[src/rtl/uart_tx_arbiter_if.sv]
// Byte-stream requester bundle plus the transmitter start/done handshake
// for the packet-level UART transmit arbiter.
interface uart_tx_arbiter_if #(
  parameter int NREQ = 4
);
  logic [NREQ-1:0]   req_valid;
  logic [8*NREQ-1:0] req_data;
  logic [NREQ-1:0]   req_last;
  logic [NREQ-1:0]   req_ready;
  logic [NREQ-1:0]   grant;
  logic [7:0]        tx_byte;
  logic              tx_send;
  logic              tx_done;
  logic              abort;

  // Sources and the transmitter side.
  modport master (
    output req_valid, req_data, req_last, tx_done,
    input  req_ready, grant, tx_byte, tx_send, abort
  );

  // The arbiter.
  modport slave (
    input  req_valid, req_data, req_last, tx_done,
    output req_ready, grant, tx_byte, tx_send, abort
  );
endinterface

[src/rtl/uart_tx_arbiter.sv]
// Round-robin packet arbiter sharing one 8N1 transmitter among NREQ byte
// streams; a grant is held until the message's last byte has been sent.
module uart_tx_arbiter #(
  parameter int NREQ      = 4,
  parameter int MAX_STALL = 65535
) (
  input  logic              clk,
  input  logic              rst,
  uart_tx_arbiter_if.slave  bus
);

  localparam int IW = (NREQ > 1) ? $clog2(NREQ) : 1;
  localparam int SW = $clog2(MAX_STALL + 1);
  localparam logic [SW-1:0] STALL_MAX = SW'(MAX_STALL);

  typedef enum logic [1:0] {
    IDLE,
    LOAD,
    WAIT
  } state_e;

  state_e          state_q, state_d;
  logic [NREQ-1:0] grant_q, grant_d;
  logic [IW-1:0]   gidx_q, gidx_d;
  logic [IW-1:0]   last_winner_q, last_winner_d;
  logic [SW-1:0]   stall_q, stall_d;
  logic [7:0]      tx_byte_q, tx_byte_d;
  logic            tx_send_q, tx_send_d;
  logic            abort_q, abort_d;
  logic            last_flag_q, last_flag_d;

  logic            rr_found;
  logic [IW-1:0]   rr_idx;
  logic [IW-1:0]   cand;
  logic [7:0]      sel_data;
  logic            sel_last;
  logic            handshake;

  // Round-robin pick: first requester at or after last_winner+1, wrapping.
  always_comb begin
    // NOTE: every variable written here gets a default first, so no path
    // leaves it unassigned and no latch is inferred.
    rr_found = 1'b0;
    rr_idx   = '0;
    cand     = '0;
    for (int k = 1; k <= NREQ; k++) begin
      cand = IW'((int'(last_winner_q) + k) % NREQ);
      if (!rr_found && bus.req_valid[cand]) begin
        rr_found = 1'b1;
        rr_idx   = cand;
      end
    end
  end

  always_comb begin
    sel_data = 8'h00;
    sel_last = 1'b0;
    for (int i = 0; i < NREQ; i++) begin
      if (grant_q[i]) begin
        sel_data = bus.req_data[8*i +: 8];
        sel_last = bus.req_last[i];
      end
    end
  end

  assign handshake     = (state_q == LOAD) && |(bus.req_valid & grant_q);
  assign bus.req_ready = (state_q == LOAD) ? (bus.req_valid & grant_q) : '0;

  always_comb begin
    state_d       = state_q;
    grant_d       = grant_q;
    gidx_d        = gidx_q;
    last_winner_d = last_winner_q;
    stall_d       = stall_q;
    tx_byte_d     = tx_byte_q;
    last_flag_d   = last_flag_q;
    tx_send_d     = 1'b0;
    abort_d       = 1'b0;

    case (state_q)
      IDLE: begin
        if (rr_found) begin
          grant_d         = '0;
          grant_d[rr_idx] = 1'b1;
          gidx_d          = rr_idx;
          stall_d         = '0;
          state_d         = LOAD;
        end
      end

      LOAD: begin
        if (handshake) begin
          tx_byte_d   = sel_data;
          last_flag_d = sel_last;
          tx_send_d   = 1'b1;
          stall_d     = '0;
          state_d     = WAIT;
        end else if (stall_q == STALL_MAX) begin
          // Source went quiet mid-message: drop it and let others in.
          abort_d       = 1'b1;
          grant_d       = '0;
          last_winner_d = gidx_q;
          stall_d       = '0;
          state_d       = IDLE;
        end else begin
          stall_d = stall_q + SW'(1);
        end
      end

      WAIT: begin
        if (bus.tx_done) begin
          if (last_flag_q) begin
            last_winner_d = gidx_q;
            grant_d       = '0;
            state_d       = IDLE;
          end else begin
            state_d = LOAD;
          end
        end
      end

      default: state_d = IDLE;
    endcase
  end

  // NOTE: sequential state uses non-blocking assignments so every flop
  // samples pre-edge values regardless of statement order.
  always_ff @(posedge clk) begin
    if (rst) begin
      state_q       <= IDLE;
      grant_q       <= '0;
      gidx_q        <= '0;
      last_winner_q <= IW'(NREQ - 1);
      stall_q       <= '0;
      tx_byte_q     <= 8'h00;
      last_flag_q   <= 1'b0;
      tx_send_q     <= 1'b0;
      abort_q       <= 1'b0;
    end else begin
      state_q       <= state_d;
      grant_q       <= grant_d;
      gidx_q        <= gidx_d;
      last_winner_q <= last_winner_d;
      stall_q       <= stall_d;
      tx_byte_q     <= tx_byte_d;
      last_flag_q   <= last_flag_d;
      tx_send_q     <= tx_send_d;
      abort_q       <= abort_d;
    end
  end

  assign bus.grant   = grant_q;
  assign bus.tx_byte = tx_byte_q;
  assign bus.tx_send = tx_send_q;
  assign bus.abort   = abort_q;

endmodule

[src/flat_wrapper.sv]
// flat-port wrapper written by rule: the top's interface ports become plain ports
module uart_tx_arbiter_flat 
#(
  parameter int NREQ      = 4,
  parameter int MAX_STALL = 65535
)
  (clk, rst, bus_req_valid, bus_req_data, bus_req_last, bus_tx_done, bus_req_ready, bus_grant, bus_tx_byte, bus_tx_send, bus_abort);
  uart_tx_arbiter_if #(.NREQ(NREQ)) bus_i ();
  input  logic clk;
  input  logic rst;
  input wire logic [$bits(bus_i.req_valid)-1:0] bus_req_valid;
  input wire logic [$bits(bus_i.req_data)-1:0] bus_req_data;
  input wire logic [$bits(bus_i.req_last)-1:0] bus_req_last;
  input wire logic [$bits(bus_i.tx_done)-1:0] bus_tx_done;
  output wire logic [$bits(bus_i.req_ready)-1:0] bus_req_ready;
  output wire logic [$bits(bus_i.grant)-1:0] bus_grant;
  output wire logic [$bits(bus_i.tx_byte)-1:0] bus_tx_byte;
  output wire logic [$bits(bus_i.tx_send)-1:0] bus_tx_send;
  output wire logic [$bits(bus_i.abort)-1:0] bus_abort;
  assign bus_i.req_valid = bus_req_valid;
  assign bus_i.req_data = bus_req_data;
  assign bus_i.req_last = bus_req_last;
  assign bus_i.tx_done = bus_tx_done;
  assign bus_req_ready = bus_i.req_ready;
  assign bus_grant = bus_i.grant;
  assign bus_tx_byte = bus_i.tx_byte;
  assign bus_tx_send = bus_i.tx_send;
  assign bus_abort = bus_i.abort;
  uart_tx_arbiter #(.NREQ(NREQ), .MAX_STALL(MAX_STALL)) u_core (.clk(clk), .rst(rst), .bus(bus_i));
endmodule
[config.mk]
export PLATFORM = asap7
export DESIGN_NAME = uart_tx_arbiter_flat
export DESIGN_NICKNAME = d
export VERILOG_FILES = /design/src/rtl/uart_tx_arbiter_if.sv /design/src/rtl/uart_tx_arbiter.sv /design/src/flat_wrapper.sv
export SDC_FILE = /design/constraint.sdc
export NUM_CORES = 1
export LEC_CHECK = 0
export ABC_AREA = 1
export BUFFER_PORTS_ARGS = -buffer_cell BUFx2_ASAP7_75t_R
export CAP_MARGIN = 20
export CORE_ASPECT_RATIO = 0.6
export CORE_UTILIZATION = 30
export CORNER = BC
export DETAILED_ROUTE_END_ITERATION = 16
export GPL_TIMING_DRIVEN = 0
export HOLD_SLACK_MARGIN = 8.0
export PLACE_DENSITY_LB_ADDON = 0.08
export SYNTH_ARGS = -nofsm -noshare
export SYNTH_HDL_FRONTEND = slang
export SYNTH_SLANG_ARGS = --single-unit
export TNS_END_PERCENT = 5
[constraint.sdc]
# times in ps, capacitances in fF
create_clock -name clk -period 380 [get_ports clk]
set_input_delay 38 -clock clk [delete_from_list [all_inputs] [get_ports clk]]
set_output_delay 38 -clock clk [all_outputs]
set_load 5 [all_outputs]
Word level (Yosys, flattened, before mapping)
Cells that the tools add are included.
{"block": "word_totals", "ff_bits": 37, "word_cells": 102, "output_inout_bits": 18}
{"block": "classes", "add_sub_neg": 5, "n_reduce_logical": 21, "n_eq_ne": 9, "n_mux": 50, "n_lt_le_gt_ge": 6, "bitwise": 2}
{"cell": "16-bit two-way mux", "n": 3}
{"cell": "8-bit two-way mux", "n": 4}
{"cell": "16-bit one-hot mux with 2 select lines", "n": 1}
{"cell": "2-bit two-way mux", "n": 12}
{"cell": "4-bit two-way mux", "n": 6}
{"cell": "16-bit by 1-bit adder with 16-bit output (second input constant)", "n": 1}
{"cell": "16-bit equality test (second input constant)", "n": 1}
{"cell": "1-bit two-way mux", "n": 16}
{"cell": "2-bit by 3-bit < comparator with 1-bit output (second input constant)", "n": 5}
{"cell": "4-bit one-hot mux with 3 select lines", "n": 1}
{"cell": "1-bit binary-select mux with 2-bit select", "n": 4}
{"cell": "2-bit != test (second input constant)", "n": 3}
{"cell": "2-bit one-hot mux with 3 select lines", "n": 1}
{"cell": "2-bit AND reduction", "n": 3}
{"cell": "6-bit AND reduction", "n": 1}
{"cell": "1-bit logical AND", "n": 5}
{"cell": "5-bit AND reduction", "n": 1}
{"cell": "2-bit by 1-bit adder with 2-bit output (second input constant)", "n": 2}
{"cell": "2-bit adder (second input constant)", "n": 2}
{"cell": "4-bit bitwise AND", "n": 1}
{"cell": "2-bit by 1-bit != test with 1-bit output (second input constant)", "n": 2}
{"cell": "2-bit one-hot mux with 2 select lines", "n": 1}
{"cell": "2-bit nonzero test", "n": 2}
{"cell": "4-bit OR reduction", "n": 1}
{"cell": "12 further kinds", "n": 14}

Depth between registers and ports, before layout
Gate-level depths: netlist of run 1.
{"block": "logic_depth", "ltp_word": 19, "depth_mapped": 11}

Worst setup path before layout of run 1
No wires, ideal clock.
{"block": "synth_timing", "path_type": "register to register", "from": "reg u_core.stall_q[0]", "to": "reg u_core.stall_q[9]", "required_ps": 364.8, "period_less_slack_ps": 210.7, "stages_incl_launch_ff": 9, "path_slack_ps": 169.3, "arrival_time_ps": 195.5, "path_buffers": 1, "cell_sequence": "DFFHQNx1 -> NOR2x2 -> NAND2x1 -> NOR2x2 -> NAND2x1 -> NAND2x1 -> AO21x1 -> BUFx6f -> NOR3x1"}
{"block": "synth_between", "elab_chain_len": 4, "word_cells_on_any_way": 5}
{"item": "from (decl)", "line_no": "uart_tx_arbiter.sv:26", "rtl": "logic [SW-1:0] stall_q, stall_d;"}
{"item": "from (signal assigned)", "line_no": "uart_tx_arbiter.sv:144", "rtl": "stall_q <= stall_d;"}
{"item": "16-bit by 1-bit adder with 16-bit output or 16-bit equality test (tied branches)", "line_no": "uart_tx_arbiter.sv:106, uart_tx_arbiter.sv:98"}
{"item": "16-bit two-way mux *", "line_no": "uart_tx_arbiter.sv:98", "rtl": "end else if (stall_q == STALL_MAX) begin"}
{"item": "16-bit two-way mux *", "line_no": "uart_tx_arbiter.sv:92", "rtl": "if (handshake) begin"}
{"item": "16-bit one-hot mux with 2 select lines *", "line_no": "uart_tx_arbiter.sv:80", "rtl": "case (state_q)"}
Mark *: on every way between the ends. The rest lies on a longest branch, timed or not.
A chain may end at the register's enable or synchronous reset.

Worst setup path after layout of run 1
{"block": "layout_timing", "from": "reg u_core.state_q[1]", "to": "reg u_core.stall_q[14]"}
{"block": "layout_between", "elab_chain_len": 4, "word_cells_on_any_way": 8}
{"item": "from (decl)", "line_no": "uart_tx_arbiter.sv:22", "rtl": "state_e state_q, state_d;"}
{"item": "from (signal assigned)", "line_no": "uart_tx_arbiter.sv:140", "rtl": "state_q <= state_d;"}
{"item": "2-bit by 1-bit equality test with 1-bit output", "line_no": "uart_tx_arbiter.sv:66, uart_tx_arbiter.sv:80"}
{"item": "1-bit logical AND", "line_no": "uart_tx_arbiter.sv:66", "rtl": "assign handshake = (state_q == LOAD) && |(bus.req_valid & grant_q);"}
{"item": "16-bit two-way mux", "line_no": "uart_tx_arbiter.sv:92"}
{"item": "16-bit one-hot mux with 2 select lines", "line_no": "uart_tx_arbiter.sv:80"}
Several ways; a longest one is shown, not always the timed one.

==> results of run 1 <==
sequential cells by signal (all words and copies together) (netlist names):
| register | flops |
|---|---|
| u_core.gidx_q | 2 |
| u_core.bus.tx_send | 1 |
| u_core.bus.tx_byte | 8 |
| u_core.last_winner_q | 2 |
| u_core.stall_q | 16 |
| u_core.state_q | 2 |
| u_core.bus.abort | 1 |
| u_core.bus.grant | 4 |
| u_core.last_flag_q | 1 |
cells in the mapped netlist, types with 2 or more instances:
library cell / n / area [µm²]
BUFx2: 8 / 0.5832
INVx1: 41 / 1.793
OA21x2: 25 / 2.552
XOR2x2: 4 / 0.6415
DFFHQNx1: 37 / 10.79
NOR2x2: 11 / 1.604
AND3x1: 17 / 1.487
NAND2x1: 44 / 3.849
AND2x2: 10 / 0.8748
NAND3x1: 3 / 0.4811
OAI21x1: 16 / 1.866
OR2x2: 10 / 0.8748
BUFx3: 2 / 0.1750
AOI21x1: 17 / 1.983
XOR2x1: 3 / 0.5249
AO221x1: 9 / 1.312
AO21x1: 20 / 1.750
NOR3x1: 5 / 0.8019
NAND2x2: 4 / 0.5832
BUFx6f: 4 / 0.5832
NOR2x1: 43 / 3.762
path summary, 6_finish.rpt:
check,startpoint,end,slack [ps],cells past startpoint
worst min-delay path,rst,u_core.state_q[0]$_SDFFE_PP0P_,17,2
worst min register to register,u_core.gidx_q[1]$_SDFFE_PP0P_,u_core.last_winner_q[1]$_SDFFE_PP1P_,34,1
worst max register to register,u_core.state_q[1]$_SDFFE_PP0P_,u_core.stall_q[14]$_SDFFE_PP0P_,148,7
worst max-delay path,u_core.state_q[1]$_SDFFE_PP0P_,u_core.stall_q[14]$_SDFFE_PP0P_,148,7
worst max-delay path, delay by kind of cell, from the launching register on:
kind,cells,cell delay [ps]
AND/OR/NAND/NOR,4,103
flip-flops,1,48
AO/OA/AOI/OAI,1,23
buffers and inverters,2,41
logic make-up after synthesis:
group,Yosys count,share of synthesized area [%]
DFF,37,26.52
AOI/OAI and AO/OA,91,24.70
xor gates and xnor gates,8,3.262
and+or+nand+nor,150,36.67
buffers and inverters,58,8.853
metal layers:
metal | global-route usage, % | up-vias | part of all wire [%]
M3 | 9.100 | 118 | 36
M1 | - | 1238 | -
M2 | 16.65 | 1581 | 53
M5 | 1.146 | 0 | 2.2
M4 | 2.445 | 31 | 9.0
M6 | 0 | 0 | 0
M7 | 0 | - | 0
layout make-up:
cell class,count,area (µm²),share of cell area [%]
Sequential cell,37,10.79,22.36
Tap cell,66,1.925,3.989
Inverter,43,1.997,4.140
Buffer,15,1.604,3.324
Timing Repair Buffer,58,4.228,8.764
Multi-Input combinational cell,249,26.29,54.49
Clock buffer,8,1.414,2.931
metrics by stage:
| step | util, % | hold slack [ps] | total power (W) |
|---|---|---|---|
| 2_1_floorplan | - | 33.40 | 0.0007069 |
| 3_3_place_gp | 35.14 | 35.34 | 0.0007869 |
| 3_5_place_dp | 35.14 | 34.86 | 0.0007859 |
| 4_1_cts | 36.20 | 15.71 | 0.0009402 |
| 5_1_grt | 36.20 | 17.09 | 0.0009688 |
| 6_report | 36.20 | 16.75 | 0.0009322 |
where the power goes:
group / total, W / switching, W / internal (W)
clock: 0.000157 / 0.0000548 / 0.000102
combinational: 0.000558 / 0.000340 / 0.000219
sequential: 0.000217 / 0.0000180 / 0.000199
total: 0.000932 / 0.000413 / 0.000520
==> flow_metrics.env, run 1 <==
export IMPL_wl_m3_um=328
export IMPL_ant_nets=0
export IMPL_root_buffer="BUFx4"
export IMPL_portBuffers=58
export IMPL_drive_gt1_share_pct=37.07
export IMPL_crit_type="reg2reg"
export IMPL_final_common_cell="BUFx2"
export IMPL_avgSynthCellArea_um2=0.1183
export IMPL_cts_sinks=37
export IMPL_report_final_slew_viol_count=0
export IMPL_layoutNonFillerInstCount=476
export IMPL_synthCells=344
export IMPL_core_area_um2=133.3
export IMPL_boundaryPins=61
export IMPL_worstSetupEndpointType="flip-flop"
export IMPL_cts_tree="done"
export IMPL_critPathMaxStageDelay_ps=48
export IMPL_postCtsSetupBuffers=0
export IMPL_vdd_drop_max_mv=3.064
export IMPL_dp_cells=468
export IMPL_drv_cap=0
export IMPL_syn_nets=387
export IMPL_async_flop_share_pct=0
export IMPL_tns_ps=0
export IMPL_hold_class="in2reg"
export IMPL_dp_hpwl_um=704.6
export IMPL_cellLeakagePower_nw=30.89
export IMPL_ys_warn_count=1
export IMPL_cts_hold_buffers=0
export IMPL_cts_clk_slew_worst_paths_ps=19
export IMPL_clk_latency_ps=43
export IMPL_slew_headroom_pct=82.66
export IMPL_path_cells="INVx1 > NOR2x1 > AND3x1 > NAND2x1 > AO21x1 > BUFx6f > NOR3x1"
export IMPL_die_area_um2=187.7
export IMPL_pre_cts_ws_ps=143.4
export IMPL_grt_max_degree=13
export IMPL_cts_resized=0
export IMPL_worstPathArrival_ps=266
export IMPL_cpMaxStageDelayCell="DFFHQNx1"
export IMPL_ys_types=32
export IMPL_std_cell_rows=33
export IMPL_finalInstanceArea_um2=48.25
export IMPL_via_count=2968
export IMPL_syn_to_final_growth_pct=18.60
export IMPL_track_usage_pct=5.946
export IMPL_grt_ovfl_total=0
export IMPL_h_tree_depth=2
export IMPL_synth_area_um2=40.68
export IMPL_setup_violations=0
export IMPL_final_fill_count=671
export IMPL_yosysSeqAreaShare_pct=26.52
export IMPL_numCtsBuffers=5
export IMPL_wl_m4_um=82
export IMPL_finalNetCount=452
export IMPL_run_status="completed"
export IMPL_synth_seq_cells=37
export IMPL_hold_violations=0
export IMPL_period_minus_slack_ps=231.9
export IMPL_worst_slack_ps=148.1
export IMPL_worstPathMaxFanout=10
export IMPL_max_freq_ghz=4.312
export IMPL_final_cell_mix="BUFx2 (66), NAND2x1 (44), NOR2x1 (43), INVx1 (41), DFFHQNx1 (37)"
export IMPL_vias_per_cell=6.235
export IMPL_rsz0062_at_grt="false"
export IMPL_grt_pass1_wl_mm=1.411
export IMPL_clock_skew_ps=2.737
export IMPL_start_util_pct=30.52
export IMPL_startpoint_type="flip-flop"
export IMPL_tightestPinTransition_ps=55.49
export IMPL_wl_m2_um=477
export IMPL_wl_um=908
export IMPL_dr_pass1_iters=4
export IMPL_antenna_cells=0
export IMPL_fp_dieW_um=17.03
export IMPL_routedWlPerCell_um=1.908
export IMPL_synthFlopType="DFFHQNx1"
export IMPL_drc=0
export IMPL_die_height_um=11.02
export IMPL_drtIter0Drc=59
export IMPL_place_gp_congestion=0.5206
export IMPL_power_density_nw_per_um2=19320
export IMPL_required_ps=414
export IMPL_finalCritPeriodShare_pct=61.02
export IMPL_post_dp_cell_area_um2=46.83
export IMPL_grt_pass1_vias=2870
export IMPL_clock_path_buffers=2
Note: power is estimated with default switching activity, not from simulation.
==> run 2, diff against run 1 <==
- ABC_AREA: 1 -> 0
- clock period: 380 -> 220 ps (I/O delays scaled with it)
==> run 2 against run 1 <==
Compared with the run above:
- sequential power rose by 28%
- synthesized cell count is 30% lower
- maximum frequency rose by 7.9%
- die area shrank 22%
- count of clock-buffer cells in the layout shrank 2
- worst hold slack worse by 5.5 ps
- final area decreased by 22%
- sequential cell count did not move
- sequential share of layout area is 6.4 points higher
- critical path depth down 1
- non-clock buffer count increased by 7
==> flow_metrics.env, run 2 <==
export IMPL_run_status="completed"
export IMPL_die_area_um2=145.8
export IMPL_synthTopCellsByArea="DFFHQNx1 (36%), OA211x2 (8.1%), NAND2x1 (5.8%), AO21x1 (5.5%), AO221x1 (4.8%)"
export IMPL_layoutNonFillerInstCount=371
export IMPL_place_gp_congestion=0.5537
export IMPL_yosysTopAreaCell="DFFHQNx1"
export IMPL_ys_types=29
export IMPL_numCtsBuffers=5
export IMPL_final_cell_mix="BUFx2 (69), DFFHQNx1 (34), INVx1 (27), OA211x2 (21), NAND2x1 (20)"
export IMPL_max_freq_ghz=4.655
export IMPL_crit_type="reg2reg"
export IMPL_synth_area_um2=30.12
export IMPL_grt_pass1_wl_mm=1.114
export IMPL_hold_class="in2reg"
export IMPL_die_height_um=9.762
export IMPL_setup_violations=0
export IMPL_fp_dieW_um=14.94
export IMPL_grt_max_degree=12
export IMPL_startpoint_type="flip-flop"
export IMPL_cts_tree="done"
export IMPL_routedWlPerCell_um=1.976
export IMPL_yosysSeqAreaShare_pct=35.82
export IMPL_slew_headroom_pct=86.47
export IMPL_core_area_um2=97.57
export IMPL_synth_top_cells_by_count="DFFHQNx1 (37), INVx1 (28), OA211x2 (21)"
export IMPL_vdd_drop_max_mv=3.267
export IMPL_via_count=2495
export IMPL_drtIter0Drc=50
export IMPL_root_buffer="BUFx4"
export IMPL_clock_path_buffers=2
export IMPL_clk_latency_ps=42
export IMPL_tns_ps=0
export IMPL_finalNetCount=358
export IMPL_report_final_slew_viol_count=0
export IMPL_highest_layer="M5"
export IMPL_vias_per_cell=6.725
export IMPL_yosysMostFrequentCell="DFFHQNx1"
export IMPL_tightestPinTransition_ps=43.29
export IMPL_rrSetupSlack_ps=5
export IMPL_portBuffers=60
export IMPL_worstPathArrival_ps=249
export IMPL_wl_m4_um=45
export IMPL_period_minus_slack_ps=214.8
export IMPL_synthFlopType="DFFHQNx1"
export IMPL_wl_um=733
export IMPL_cts_hold_buffers=0
export IMPL_drv_cap=0
export IMPL_h_tree_depth=2
export IMPL_syn_nets=283
export IMPL_grt_pass1_vias=2275
export IMPL_largest_reg_flops=16
export IMPL_dr_pass1_iters=4
export IMPL_synth_top_cell_area_share_pct=35.82
export IMPL_synth_seq_cells=37
export IMPL_boundaryPins=61
export IMPL_wl_m2_um=366
export IMPL_start_util_pct=30.87
export IMPL_cellLeakagePower_nw=24.97
export IMPL_power_density_nw_per_um2=15620
export IMPL_worstPathMaxFanout=5
export IMPL_required_ps=254
export IMPL_synthCells=240
export IMPL_dp_cells=356
export IMPL_grt_ovfl_total=0
export IMPL_rsz0062_at_grt="false"
export IMPL_finalCritPeriodShare_pct=97.65
export IMPL_hold_violations=0
export IMPL_antenna_cells=0
export IMPL_drc=0
export IMPL_ys_warn_count=1
export IMPL_async_flop_share_pct=0
export IMPL_ant_nets=0
export IMPL_wl_m3_um=269
export IMPL_clock_skew_ps=2.962
export IMPL_avgSynthCellArea_um2=0.1255
export IMPL_ff2ff_path_depth=6
export IMPL_drive_gt1_share_pct=44.76
export IMPL_final_common_cell="BUFx2"
export IMPL_track_usage_pct=6.062
export IMPL_top_register="u_core.stall_q"
export IMPL_std_cell_rows=28
export IMPL_cts_clk_slew_worst_paths_ps=17
export IMPL_dp_hpwl_um=571
export IMPL_whs_path_depth=3
export IMPL_cts_sinks=37
export IMPL_worstSetupEndpointType="flip-flop"
export IMPL_syn_to_final_growth_pct=25.22
run 2: power by group:
part           switching (W)  internal (W)
Clock              0.0000873     0.0000875
Combinational      0.0000680     0.0000691
Sequential        0.00000848      0.000269
Total               0.000164      0.000425
run 2: cells by family after synthesis:
logic type | count (synthesis) | share of synthesized area, %
flops | 37 | 35.82
simple gates | 87 | 26.77
buf+inv | 40 | 7.502
compound gates | 69 | 26.19
xor+xnor | 7 | 3.727
run 2: final cells by class:
| cell class | count | area [µm²] |
|---|---|---|
| fillers | 495 | 59.85 |
| multi-input cells | 163 | 17.07 |
| clock inverters | 1 | 0.07290 |
| plain buffers | 12 | 1.035 |
| clock buffers | 6 | 0.7436 |
| well taps | 56 | 1.633 |
| repair buffers | 68 | 5.074 |
| flip-flops and latches | 37 | 10.83 |
| inverters | 28 | 1.254 |
run 2: worst max-delay path: stages, from the launching register on:
cell and delay, ps:
DFFHQNx2 47, OR4x1 35, OR3x1 31, NOR3x1 17, AO32x1 30, AND5x1 33
AO21x1 13
run 2: metrics by stage:
stage	setup WS (ps)	cell area [µm²]	hold slack (ps)	utilization (%)	power, W
after floorplan	-5.552	30.12	39.95	-	0.0003839
after global placement	-13.14	36.13	41.91	37.03	0.0004210
after detailed placement	-12.71	36.13	42.32	37.03	0.0004207
after CTS	0.2899	37.24	10.49	38.17	0.0005929
after global routing	0.2639	37.72	10.25	38.66	0.0006078
final	5.169	37.72	11.25	38.66	0.0005891
run 2: final timing paths:
kind	startpoint	to
worst max-delay path	u_core.stall_q[8]$_SDFFE_PP0P_	u_core.bus.grant[1]$_SDFFE_PP0P_
worst min-delay path	bus_req_last[3]	u_core.last_flag_q$_SDFFE_PP0P_
worst max register to register	u_core.stall_q[8]$_SDFFE_PP0P_	u_core.bus.grant[1]$_SDFFE_PP0P_
worst min register to register	u_core.gidx_q[1]$_SDFFE_PP0P_	u_core.gidx_q[1]$_SDFFE_PP0P_
run 2: timing repair:
action | CTS | global route
resized for setup | 2 | 3
endpoints found under the setup margin | 3 | 8
setup buffers | 3 | 5
pin swaps | 1 | 3
run 2: layer usage:
| layer | GRT usage [%] | vias up |
|---|---|---|
| M3 | 8.739 | 126 |
| M6 | 0 | 0 |
| M7 | 0 | - |
| M1 | - | 1007 |
| M2 | 16.31 | 1306 |
| M5 | 2.846 | 0 |
| M4 | 2.208 | 56 |
==> run 3, diff against run 2 <==
- CTS_BUF_LIST: not set -> BUFx4_ASAP7_75t_R BUFx8_ASAP7_75t_R
- clock period: 220 -> 240 ps (I/O delays scaled with it)
==> run 3 against run 2 <==
Compared with the run above:
- global-route usage unchanged
- critical path depth is 1 higher
- die area stayed put
- via count decreased by 1.3%
- sequential cell count unchanged
- largest cell class unchanged
==> flow_metrics.env, run 3 (synthesis gave the netlist of run 2 again) <==
export IMPL_run_status="completed"
export IMPL_highest_layer="M5"
export IMPL_tightestPinTransition_ps=43.62
export IMPL_drv_cap=0
export IMPL_worstSetupEndpointType="flip-flop"
export IMPL_final_fill_count=485
export IMPL_std_cell_rows=28
export IMPL_die_area_um2=145.8
export IMPL_crit_type="reg2reg"
export IMPL_finalNetCount=351
export IMPL_hold_violations=0
export IMPL_startpoint_type="flip-flop"
export IMPL_worst_slack_ps=8.569
export IMPL_worstPathArrival_ps=266
export IMPL_report_final_slew_viol_count=0
export IMPL_track_usage_pct=6.062
export IMPL_cts_sinks=37
export IMPL_rsz0062_at_grt="false"
export IMPL_max_freq_ghz=4.321
export IMPL_drc=0
export IMPL_total_power_w=0.0005113
export IMPL_drtIter0Drc=33
export IMPL_fp_dieW_um=14.94
export IMPL_vdd_drop_max_mv=2.816
export IMPL_boundaryPins=61
export IMPL_wl_m4_um=56
export IMPL_sw_frac_of_total_pct=29.09
export IMPL_cts_clk_slew_worst_paths_ps=17
export IMPL_grt_ovfl_total=0
export IMPL_wl_m3_um=270
export IMPL_dp_hpwl_um=562
export IMPL_setup_violations=0
export IMPL_worstPathMaxFanout=8
export IMPL_rrSetupSlack_ps=9
export IMPL_syn_to_final_growth_pct=22.41
export IMPL_antenna_cells=0
export IMPL_grt_pass1_wl_mm=1.119
export IMPL_tns_ps=0
export IMPL_power_density_nw_per_um2=13870
export IMPL_portBuffers=60
export IMPL_via_count=2463
export IMPL_p_switching_w=0.0001488
export IMPL_multiInputGateArea_um2=17.07
export IMPL_final_cell_mix="BUFx2 (69), DFFHQNx1 (36), INVx1 (28), OA211x2 (21), NAND2x1 (20)"
export IMPL_cellLeakagePower_nw=23.58
export IMPL_seq_power_share_pct=49.8
export IMPL_clock_skew_ps=2.277
export IMPL_regArea_um2=10.80
export IMPL_vias_per_cell=6.766
export IMPL_drive_gt1_share_pct=42.53
export IMPL_clockPowerShare_pct=26.0
export IMPL_core_area_um2=97.57
export IMPL_largest_reg_flops=16
export IMPL_comb_power_share_pct=24.2
export IMPL_p_int_w=0.0003625
export IMPL_routedWlPerCell_um=1.967
export IMPL_grt_pass1_vias=2275
export IMPL_final_common_cell="BUFx2"
export IMPL_clock_path_buffers=2
export IMPL_slew_headroom_pct=86.37
export IMPL_cts_tree="done"
export IMPL_ant_nets=0
export IMPL_period_minus_slack_ps=231.4
export IMPL_clk_latency_ps=41
export IMPL_required_ps=275
export IMPL_wl_m2_um=342
export IMPL_h_tree_depth=2
export IMPL_hold_class="in2reg"
export IMPL_grt_max_degree=12
export IMPL_dr_pass1_iters=4
export IMPL_wl_um=716
export IMPL_numCtsBuffers=5
export IMPL_pre_cts_ws_ps=0.7780
export IMPL_finalCritPeriodShare_pct=96.43
export IMPL_die_height_um=9.762
export IMPL_cts_hold_buffers=0
export IMPL_place_gp_congestion=0.5628
export IMPL_root_buffer="BUFx4"
export IMPL_top_register="u_core.stall_q"
export IMPL_start_util_pct=30.87
==> run 3: cell count changes in the layout (fill, tap and decap cells not counted), sizes merged <==
cell,delta
BUF,-8
INV,+1
==> run 3: power by group through the flow <==
stage / clock network [W] / registers [W] / logic [W]
2_1_floorplan: 0 / 0.000262 / 0.0000897
3_3_place_gp: 0 / 0.000263 / 0.000123
3_5_place_dp: 0 / 0.000263 / 0.000122
4_1_cts: 0.000137 / 0.000255 / 0.000123
5_1_grt: 0.000143 / 0.000255 / 0.000130
6_report: 0.000133 / 0.000254 / 0.000124
==> run 3: final timing paths <==
check / from / endpoint / depth (start not counted)
max: u_core.stall_q[0]$_SDFFE_PP0P_ / u_core.stall_q[11]$_SDFFE_PP0P_ / 7
min: bus_req_last[3] / u_core.last_flag_q$_SDFFE_PP0P_ / 3
max reg2reg: u_core.stall_q[0]$_SDFFE_PP0P_ / u_core.stall_q[11]$_SDFFE_PP0P_ / 7
min reg2reg: u_core.gidx_q[1]$_SDFFE_PP0P_ / u_core.gidx_q[1]$_SDFFE_PP0P_ / 1
==> run 3: metrics by stage <==
| stage | utilization, % | cell area (µm²) | cells | hold slack [ps] |
|---|---|---|---|---|
| final | 37.79 | 36.87 | 364 | 13.52 |
| after global routing | 37.79 | 36.87 | 364 | 12.62 |
| after CTS | 37.69 | 36.77 | 363 | 11.97 |
| after detailed placement | 37.03 | 36.13 | 356 | 41.90 |
| after global placement | 37.03 | 36.13 | 356 | 41.99 |
| after floorplan | - | 30.12 | 240 | 40.59 |
==> run 3: what timing repair did <==
item,4_1_cts,5_1_grt
resized for setup,0,1
setup endpoints to repair,0,1
setup buffers,0,1
==> run 3: critical path, stage by stage (launching register included) <==
cell and delay, ps:
DFFHQNx2 49, OR4x1 26, OR3x2 33, OR4x1 31
BUFx6f 17, OR4x1 28, XOR2x2 26, AND2x4 13
==> run 3: metal layers <==
| layer | vias to the layer above | global-route usage (%) |
|---|---|---|
| M1 | 993 | - |
| M2 | 1282 | 16.06 |
| M3 | 133 | 8.697 |
| M4 | 55 | 2.666 |
| M5 | 0 | 2.703 |
| M6 | 0 | 0 |
| M7 | - | 0 |
==> run 3: final cells by class <==
class | instances | area share [%]
Timing Repair Buffer | 61 | 12.10
Clock inverter | 2 | 0.3559
Buffer | 12 | 2.807
Multi-Input combinational cell | 163 | 46.30
Tap cell | 56 | 4.429
Inverter | 28 | 3.321
Sequential cell | 37 | 29.30
Clock buffer | 5 | 1.384
